--- src/rtl/boot_loader_arbiter_if.sv ---
// rtl/boot_loader_arbiter_if.sv - host load, core and memory bus bundle for boot_loader_arbiter
//
// Purpose: groups the host load handshake, the core-side memory bus and the
// memory-side bus into one bundle.
// Modports:
//   slave  - the arbiter: takes ld_* and cpu_* requests plus mem_ReadData;
//            drives ld_ready, cpu_reset, cpu_ReadData and mem_* requests.
//   master - the surroundings (host, core, memory): the mirror image.
interface boot_loader_arbiter_if;
  logic        ld_start;
  logic        ld_valid;
  logic [31:0] ld_data;
  logic        ld_last;
  logic        ld_ready;

  logic        cpu_reset;
  logic [31:0] cpu_Adr;
  logic [31:0] cpu_WriteData;
  logic        cpu_MemWrite;
  logic [31:0] cpu_ReadData;

  logic [31:0] mem_Adr;
  logic [31:0] mem_WriteData;
  logic        mem_MemWrite;
  logic [31:0] mem_ReadData;

  modport slave (
    input  ld_start, ld_valid, ld_data, ld_last,
    input  cpu_Adr, cpu_WriteData, cpu_MemWrite,
    input  mem_ReadData,
    output ld_ready, cpu_reset, cpu_ReadData,
    output mem_Adr, mem_WriteData, mem_MemWrite
  );

  modport master (
    output ld_start, ld_valid, ld_data, ld_last,
    output cpu_Adr, cpu_WriteData, cpu_MemWrite,
    output mem_ReadData,
    input  ld_ready, cpu_reset, cpu_ReadData,
    input  mem_Adr, mem_WriteData, mem_MemWrite
  );
endinterface

--- src/rtl/boot_loader_arbiter.sv ---
// rtl/boot_loader_arbiter.sv - boot sequencer owning the unified memory port of the arm core
//
// Purpose: holds the core in reset while a host streams a program into memory,
// then releases the core and hands it the memory port. ld_start at any time
// re-parks the core and restarts the load.
// Ports:
//   clk, reset  - clock, asynchronous active-high reset
//   bus         - slave side of boot_loader_arbiter_if (load, core, memory buses)
//   busy        - loading or releasing
//   done        - core running
//   err         - load overflowed the window without ld_last
//   word_count  - words written in the current or last load
module boot_loader_arbiter #(
  parameter logic [31:0] BASE_ADDR = 32'h0000_0000,
  parameter int          MAX_WORDS = 64,
  localparam int         WCW       = $clog2(MAX_WORDS) + 1
) (
  input  logic                   clk,
  input  logic                   reset,
  boot_loader_arbiter_if.slave   bus,
  output logic                   busy,
  output logic                   done,
  output logic                   err,
  output logic [WCW-1:0]         word_count
);

  typedef enum logic [2:0] {
    S_WAIT,
    S_LOAD,
    S_RELEASE,
    S_RUN,
    S_ERROR
  } state_t;

  localparam logic [WCW-1:0] LAST_IDX = WCW'(MAX_WORDS - 1);

  state_t         state_q, state_d;
  logic [WCW-1:0] word_count_q, word_count_d;
  logic           rel_cnt_q, rel_cnt_d;
  logic           cpu_reset_q, ld_ready_q, busy_q, done_q, err_q;
  logic           accept;
  logic [31:0]    load_adr;

  // ld_start wins over a simultaneous word, so a restart never writes.
  assign accept = (state_q == S_LOAD) && bus.ld_valid && !bus.ld_start;

  always_comb begin
    state_d      = state_q;
    word_count_d = word_count_q;
    rel_cnt_d    = rel_cnt_q;
    case (state_q)
      S_LOAD: begin
        if (accept) begin
          word_count_d = word_count_q + 1'b1;
          if (bus.ld_last) begin
            state_d = S_RELEASE;
          end else if (word_count_q == LAST_IDX) begin
            state_d = S_ERROR;
          end
        end
      end
      S_RELEASE: begin
        if (rel_cnt_q) begin
          state_d = S_RUN;
        end else begin
          rel_cnt_d = 1'b1;
        end
      end
      default: ;
    endcase
    if (bus.ld_start) begin
      state_d      = S_LOAD;
      word_count_d = '0;
    end
    if (state_d == S_RELEASE && state_q != S_RELEASE) begin
      rel_cnt_d = 1'b0;
    end
  end

  // Status flags are registered from the next state so they line up with the
  // state they describe; the core leaves reset only once RUN is reached.
  always_ff @(posedge clk or posedge reset) begin
    if (reset) begin
      state_q      <= S_WAIT;
      word_count_q <= '0;
      rel_cnt_q    <= 1'b0;
      cpu_reset_q  <= 1'b1;
      ld_ready_q   <= 1'b0;
      busy_q       <= 1'b0;
      done_q       <= 1'b0;
      err_q        <= 1'b0;
    end else begin
      state_q      <= state_d;
      word_count_q <= word_count_d;
      rel_cnt_q    <= rel_cnt_d;
      cpu_reset_q  <= (state_d != S_RUN);
      ld_ready_q   <= (state_d == S_LOAD);
      busy_q       <= (state_d == S_LOAD) || (state_d == S_RELEASE);
      done_q       <= (state_d == S_RUN);
      err_q        <= (state_d == S_ERROR);
    end
  end

  assign load_adr = BASE_ADDR + (32'(word_count_q) << 2);

  // In RUN the core owns the port, except that a restart request blocks its
  // store in the same cycle so nothing lands after the core is re-parked.
  always_comb begin
    bus.mem_Adr       = load_adr;
    bus.mem_WriteData = bus.ld_data;
    bus.mem_MemWrite  = accept;
    if (state_q == S_RUN) begin
      bus.mem_Adr       = bus.cpu_Adr;
      bus.mem_WriteData = bus.cpu_WriteData;
      bus.mem_MemWrite  = bus.cpu_MemWrite && !bus.ld_start;
    end
  end

  assign bus.cpu_ReadData = bus.mem_ReadData;
  assign bus.cpu_reset    = cpu_reset_q;
  assign bus.ld_ready     = ld_ready_q;
  assign busy             = busy_q;
  assign done             = done_q;
  assign err              = err_q;
  assign word_count       = word_count_q;

endmodule

--- src/flat_wrapper.sv ---
// flat-port wrapper written by rule: the top's interface ports become plain ports
module boot_loader_arbiter_flat 
#(
  parameter logic [31:0] BASE_ADDR = 32'h0000_0000,
  parameter int          MAX_WORDS = 64,
  localparam int         WCW       = $clog2(MAX_WORDS) + 1
)
  (clk, reset, busy, done, err, word_count, bus_ld_start, bus_ld_valid, bus_ld_data, bus_ld_last, bus_cpu_Adr, bus_cpu_WriteData, bus_cpu_MemWrite, bus_mem_ReadData, bus_ld_ready, bus_cpu_reset, bus_cpu_ReadData, bus_mem_Adr, bus_mem_WriteData, bus_mem_MemWrite);
  boot_loader_arbiter_if bus_i ();
  input  logic clk;
  input  logic reset;
  output logic busy;
  output logic done;
  output logic err;
  output logic [WCW-1:0] word_count;
  input wire logic [$bits(bus_i.ld_start)-1:0] bus_ld_start;
  input wire logic [$bits(bus_i.ld_valid)-1:0] bus_ld_valid;
  input wire logic [$bits(bus_i.ld_data)-1:0] bus_ld_data;
  input wire logic [$bits(bus_i.ld_last)-1:0] bus_ld_last;
  input wire logic [$bits(bus_i.cpu_Adr)-1:0] bus_cpu_Adr;
  input wire logic [$bits(bus_i.cpu_WriteData)-1:0] bus_cpu_WriteData;
  input wire logic [$bits(bus_i.cpu_MemWrite)-1:0] bus_cpu_MemWrite;
  input wire logic [$bits(bus_i.mem_ReadData)-1:0] bus_mem_ReadData;
  output wire logic [$bits(bus_i.ld_ready)-1:0] bus_ld_ready;
  output wire logic [$bits(bus_i.cpu_reset)-1:0] bus_cpu_reset;
  output wire logic [$bits(bus_i.cpu_ReadData)-1:0] bus_cpu_ReadData;
  output wire logic [$bits(bus_i.mem_Adr)-1:0] bus_mem_Adr;
  output wire logic [$bits(bus_i.mem_WriteData)-1:0] bus_mem_WriteData;
  output wire logic [$bits(bus_i.mem_MemWrite)-1:0] bus_mem_MemWrite;
  assign bus_i.ld_start = bus_ld_start;
  assign bus_i.ld_valid = bus_ld_valid;
  assign bus_i.ld_data = bus_ld_data;
  assign bus_i.ld_last = bus_ld_last;
  assign bus_i.cpu_Adr = bus_cpu_Adr;
  assign bus_i.cpu_WriteData = bus_cpu_WriteData;
  assign bus_i.cpu_MemWrite = bus_cpu_MemWrite;
  assign bus_i.mem_ReadData = bus_mem_ReadData;
  assign bus_ld_ready = bus_i.ld_ready;
  assign bus_cpu_reset = bus_i.cpu_reset;
  assign bus_cpu_ReadData = bus_i.cpu_ReadData;
  assign bus_mem_Adr = bus_i.mem_Adr;
  assign bus_mem_WriteData = bus_i.mem_WriteData;
  assign bus_mem_MemWrite = bus_i.mem_MemWrite;
  boot_loader_arbiter #(.BASE_ADDR(BASE_ADDR), .MAX_WORDS(MAX_WORDS)) u_core (.clk(clk), .reset(reset), .bus(bus_i), .busy(busy), .done(done), .err(err), .word_count(word_count));
endmodule
--- config.mk ---
export PLATFORM = asap7
export DESIGN_NAME = boot_loader_arbiter_flat
export DESIGN_NICKNAME = d
export VERILOG_FILES = /design/src/rtl/boot_loader_arbiter_if.sv /design/src/rtl/boot_loader_arbiter.sv /design/src/flat_wrapper.sv
export SDC_FILE = /design/constraint.sdc
export NUM_CORES = 1
export LEC_CHECK = 0
export ABC_AREA = 1
export ABC_CLOCK_PERIOD_IN_PS = 440
export BUFFER_PORTS_ARGS = -buffer_cell BUFx2_ASAP7_75t_R
export CAP_MARGIN = 20
export CORE_MARGIN = 1
export CORE_UTILIZATION = 39
export CORNER = BC
export DETAILED_ROUTE_END_ITERATION = 6
export PLACE_DENSITY = 0.89
export SLEW_MARGIN = 20
export SYNTH_ARGS = -nofsm -noshare
export SYNTH_HDL_FRONTEND = slang
export SYNTH_SLANG_ARGS = --single-unit
--- constraint.sdc ---
# times in ps, capacitances in fF
create_clock -name clk -period 440 [get_ports clk]
set_input_delay 44 -clock clk [delete_from_list [all_inputs] [get_ports clk]]
set_output_delay 44 -clock clk [all_outputs]
set_load 10 [all_outputs]
==> results of run 1 <==
cell families (layout without fill, tap and decap cells):
family                 after synthesis  count (layout)  share of synthesized area [%]
AO/OA/AOI/OAI                       59              59                           22.4
XOR/XNOR                             2               2                           1.23
buffers and inverters               71             208                           17.6
flip-flops                          16              16                           23.3
other                                1              16                          0.168
AND/OR/NAND/NOR                     92              92                           35.3
routing by layer:
layer	GRT usage [%]	wire (um)	vias to the layer above
M1	-	-	1014
M2	17.5	241	1258
M3	18.2	358	230
M4	4.27	138	124
M5	4.16	76	32
M6	2.13	16	0
M7	0	0	-
power by group:
part           leakage, nW  total [mW]  internal, mW  switching [mW]
clock                0.130      0.0256       0.00930          0.0163
combinational         20.4       0.195        0.0670           0.128
sequential            1.73      0.0470        0.0432         0.00375
total                 22.2       0.267         0.120           0.148
state kept, by name, indices dropped and copies added (netlist names):
| signal | flops |
|---|---|
| u_core.bus.cpu_reset | 1 |
| u_core.bus.ld_ready | 1 |
| u_core.busy | 1 |
| u_core.done | 1 |
| u_core.err | 1 |
| u_core.rel_cnt_q | 1 |
| u_core.state_q | 3 |
| u_core.word_count | 7 |
Yosys cell counts, drive strengths merged:
cell type,n
AOI211,1
AO21,43
AO31,1
BUF,45
AO22,2
AND2,60
AO32,2
AOI21,2
XOR2,2
NAND3,3
DFFASRHQN,16
TIEHI,1
AOI22,1
NOR3,3
NOR2,15
OR3,1
AND3,4
NAND2,6
OA21,2
INV,26
OAI21,5
worst paths after layout:
path | start | slack, ps | endpoint
worst min register to register | u_core.word_count[6] | 45 | u_core.word_count[6]
worst max register to register | u_core.state_q[2] | 239 | u_core.busy
worst max-delay path | u_core.state_q[0] | 129 | bus_mem_Adr[8]
worst min-delay path | bus_ld_start | 29 | u_core.state_q[2]
max in group asynchronous | reset | 364 | u_core.bus.cpu_reset
min in group asynchronous | reset | 32 | u_core.word_count[6]
critical path: stages, from the launching register on:
cell and delay, ps:
DFFASRHQNx1 54, INVx1 22, AND3x1 24, BUFx3 52
NOR2x1 17, AO21x1 19, BUFx2 26
cell type report:
class	count	share of cell area [%]
Clock buffer	3	0.570
Timing Repair Buffer	179	34.1
Tie cell	16	1.82
Tap cell	58	4.41
Inverter	26	3.31
Sequential cell	16	15.8
Multi-Input combinational cell	153	40.0
cell usage in the layout, fill, tap and decap left out, drive strengths merged:
cell type,netlist,final
BUF,45,182
OR3,1,1
AND3,4,4
AOI211,1,1
AND2,60,60
OAI21,5,5
AO32,2,2
NOR2,15,15
NAND2,6,6
XOR2,2,2
AO31,1,1
INV,26,26
AO22,2,2
DFFASRHQN,16,16
AOI22,1,1
AOI21,2,2
AO21,43,43
TIEHI,1,16
NAND3,3,3
NOR3,3,3
OA21,2,2
==> results.md, run 1 <==
* Worst Path Required at 396 ps
* Register Area at 6.07 sq um
* Detailed-route via count at 2658
* Area of the core at 63.4 sq um
* Final min period at 311 ps
* Latest clock arrival within the worst-skew pair at 32 ps
* Diode count at 0
* Final Worst Setup Slack at 129 ps
* Final Cycle Share at 70.6%
* Worst VDD drop at 1030 uV
* GPL Wtd Cong at 0.524
* Final core occ at 60.5%
* Wire length after detailed routing at 830 um
* Layout net count at 529
* Final setup TNS at 0 ps
* Crit start category: flip-flop
* Synth area leaders: DFFASRHQNx1, AND2x2, AO21x1
* Setup violations, final at 0
* Worst-path maximum fanout at 72
* P&R area growth vs syn at 47.3%
* WHS Path Cells at 2
* R2R depth at 7
* Ports at 243
* Leakage at 22.2 nW
* First-pass GRT wire length at 1210 um
* Cell row count at 29
* Register area share after synthesis at 23.3%
* Post-synth top area share at 23.3%
* H-tree depth at 1
* Worst rel slew slack at 50.5%
* Power Density at 6960 nW/um^2
* Largest net degree at the start of global routing at 73
* Die area at 103 sq um
* Clock Sinks at 16
* Filler Cell Count at 355
* Overall Power at 0.267 mW
* Clock slew at reported path FFs at 18 ps
* Final instance area at 38.4 sq um
* CP arrival at 267 ps
* F_max at 3.22 GHz
* Final antenna-violating net count at 0
* CTS Buf Count at 3
* Fin. max-slew vios at 0
* Worst hold path type: input pin to flip-flop
* Starting Density at 41.1%
* Vias in the first global route at 2590
* Routed wire per std cell at 1.84 um
* CTS Root Cell: BUFx2
* Max-Cap Viols at 0
* Synth Register Bits at 16
* Yosys cell types at 28
* Synth area leader: DFFASRHQNx1
* Synth Instances at 241
* Area of the multi-input gates at 15.4 sq um
* Port buffer count at 178
* Die H at 10.2 um
* Final Hold Viols at 0
* Mapped cell area at 26.0 sq um
* Actual slew at the worst max-slew pin at 158 ps
* DR vias/cell at 5.89
* Placed cell area at 38.1 sq um
* Congestion Overflow GR at 0
* # Post-CTS Setup Buffers at 0
* Synthesis Warnings at 1
* Iter 0 DRT Violations at 60
* Critical Path Sink Type: output port
* DRT Pass-1 Iters at 3
* Cts hold-fix bufs at 0
* Final hold slack at 29.4 ps
* Finished Layout Cells at 451
* CTS tree: built
* Final HPWL DP at 724 um
* RSZ-0062 raised after global routing: no
* Post_cts resized at 0
* Setup CP Type: flip-flop to output port
* GRT Util Overall at 9.25%
* Die X at 10.2 um
* Max clock buf depth at 2
* Layout cell share with drive strength beyond 1 at 66.2%
* Clk_skew at 2.56 ps
* Status: completed
* Place WS at 174 ps
* Inst Count DP at 448
* Mean Syn Cell Area at 0.108 sq um
* # DRC at 0
Power figures use the tool's default switching activity.
==> run 2: changes to the inputs <==
ABC_CLOCK_PERIOD_IN_PS = 330   (was 440)
CORE_UTILIZATION = 36   (was 39)
PLACE_DENSITY = 0.83   (was 0.89)
clock period = 330 ps   (was 440 ps; I/O delays follow)
==> run 2 against run 1 <==
Wire length rose by 4.3%; combinational power increased by 33%; total power up 33%; largest power group unchanged; via count down 0.19%; critical endpoint is now bus_mem_WriteData[27]; worst setup slack got worse by 95 ps; flip-flop and latch count unchanged; utilization is 6.0 points lower; clock power is 30% higher; largest cell class unchanged.
==> results.md, run 2 (same netlist as run 1, synthesis figures left out) <==
* Max-Cap Viols at 0 (unchanged)
* Crit start category: flip-flop
* Worst VDD drop at 1930 uV (+87%)
* Routed wire per std cell at 1.89 um (+3.0%)
* Worst hold path type: input pin to flip-flop
* Fin. max-slew vios at 0 (unchanged)
* Iter 0 DRT Violations at 31 (-48%)
* Latest clock arrival within the worst-skew pair at 32 ps (about the same)
* Final hold slack at 18.7 ps (-10.7 ps)
* Congestion Overflow GR at 0 (unchanged)
* Final min period at 296 ps
* Leakage at 22.4 nW (+0.90%)
* Critical Path Sink Type: output port
* Worst Path Required at 297 ps (-99 ps)
* DRT Pass-1 Iters at 2 (-1)
* Worst-path maximum fanout at 41 (-43%)
* Most frequent cells in the layout: BUFx2, AND2x2, AO21x1
* RSZ-0062 raised after global routing: no
* Worst R2R Start: u_core.state_q[2]
* Cell row count at 31 (+6.9%)
* M2 layer usage reported by global route at 19.0% (+1.5 points)
* Diode count at 0 (unchanged)
* Setup CP Type: flip-flop to output port
* R2R depth at 7 (unchanged)
* Max reg flops at 7 (unchanged)
* H-tree depth at 1 (unchanged)
* Worst setup startpoint: u_core.state_q[0]
* Power Density at 9200 nW/um^2 (+32%)
* Flop2flop setup slack at 131 ps (-108 ps)
* Largest net degree at the start of global routing at 42 (-42%)
* Final core occ at 54.5% (-6.0 points)
* Vias in the first global route at 2613 (+0.89%)
* Detailed-route via count at 2653 (-0.19%)
* Worst rel slew slack at 69.0% (+19 points)
* Final setup TNS at 0 ps (unchanged)
* Final Cycle Share at 89.6%
* Cts hold-fix bufs at 0 (unchanged)
* RR Endpoint: u_core.busy
* Most common cell after layout, fill and taps aside: BUFx2
* # Post-CTS Setup Buffers at 0 (unchanged)
* Clock Sinks at 16 (unchanged)
* Final Hold Viols at 0 (unchanged)
* Ports at 243 (unchanged)
* First-pass GRT wire length at 1300 um (+7.6%)
* P&R area growth vs syn at 48.4%
* Actual slew at the worst max-slew pin at 99.2 ps (-59.2 ps)
* GR Util M4 at 3.93% (-0.34 points)
* Status: completed
* CTS Root Cell: BUFx2
* GRT Util Overall at 9.18% (-0.074 points)
* Die H at 10.5 um (+3.3%)
* F_max at 3.38 GHz
* Layout cell share with drive strength beyond 1 at 66.3% (+0.17 points)
* Crit path to: bus_mem_WriteData[27]
* Wire length after detailed routing at 866 um (+4.3%)
* Clk_skew at 2.59 ps (+0.0369 ps)
* Die area at 110 sq um (+6.7%)
* Area of the core at 71.0 sq um (+12%)
* # DRC at 0 (unchanged)
* Port buffer count at 178 (unchanged)
* CP arrival at 263 ps (-4 ps)
* GR Util M3 at 16.8% (-1.4 points)
* DR vias/cell at 5.81 (-1.5%)
* Most Used Layer, Global Route: M2
* Die X at 10.5 um (+3.3%)
* Post_cts resized at 0 (unchanged)
* Final antenna-violating net count at 0 (unchanged)
* CTS tree: built
* Layout net count at 531 (+0.38%)
* GPL Wtd Cong at 0.564 (+7.5%)
* Max clock buf depth at 2 (unchanged)
* Clock slew at reported path FFs at 18 ps (about the same)
* CTS Buf Count at 3 (unchanged)
* Final HPWL DP at 763 um (+5.3%)
* Setup violations, final at 0 (unchanged)
* Starting Density at 36.7% (-4.4 points)
-- run 2: cell count changes in the layout (fill, tap and decap cells not counted), sizes merged --
cell and delta:
BUF +2
-- run 2: cell type report --
type,instances,area (sq um)
well taps,62,1.81
repair buffers,181,13.2
multi-input cells,153,15.4
fillers,419,32.3
clock buffers,3,0.219
flip-flops and latches,16,6.07
inverters,26,1.27
tie cells,16,0.700
-- run 2: report_power, final --
group	leakage [nW]	internal, mW	total, mW	switching, mW
Clock	0.130	0.0124	0.0333	0.0209
Combinational	20.6	0.0890	0.260	0.171
Sequential	1.73	0.0576	0.0625	0.00488
-- run 2: worst min-delay path by stage --
stage | startpoint | end | slack (ps) | cells past startpoint
after floorplan | bus_ld_last | u_core.rel_cnt_q | 38 | 2
after global placement | u_core.word_count[6] | u_core.word_count[6] | 44 | 1
after detailed placement | u_core.word_count[6] | u_core.word_count[6] | 45 | 1
after CTS | bus_ld_start | u_core.state_q[2] | 18 | 2
after global routing | bus_ld_start | u_core.state_q[2] | 17 | 2
final | bus_ld_start | u_core.state_q[2] | 19 | 2
-- run 2: critical path, stage by stage, from the launching register on --
cell and delay (ps):
DFFASRHQNx1 53, INVx1 21, AND3x1 45, BUFx3 43, AND2x2 21, AO21x1 12
BUFx2 26
-- run 2: routing by layer --
layer / share of wire [%] / wire (um) / vias up
M4: 16 / 138 / 114
M1: - / - / 1019
M5: 9.7 / 84 / 30
M2: 32 / 280 / 1254
M6: 1.2 / 10 / 0
M3: 41 / 353 / 236
M7: 0 / 0 / -
-- run 2: per-stage QoR --
| step | area, sq um | power (mW) | worst slack [ps] | std cells |
|---|---|---|---|---|
| finish | 38.7 | 0.355 | 34.4 | 457 |
| floorplan | 26.7 | 0.293 | 110 | 256 |
| global placement | 38.4 | 0.324 | 75.8 | 454 |
| CTS | 38.7 | 0.358 | 36.4 | 457 |
| detailed placement | 38.4 | 0.325 | 73.7 | 454 |
| global route | 38.7 | 0.366 | 23.9 | 457 |
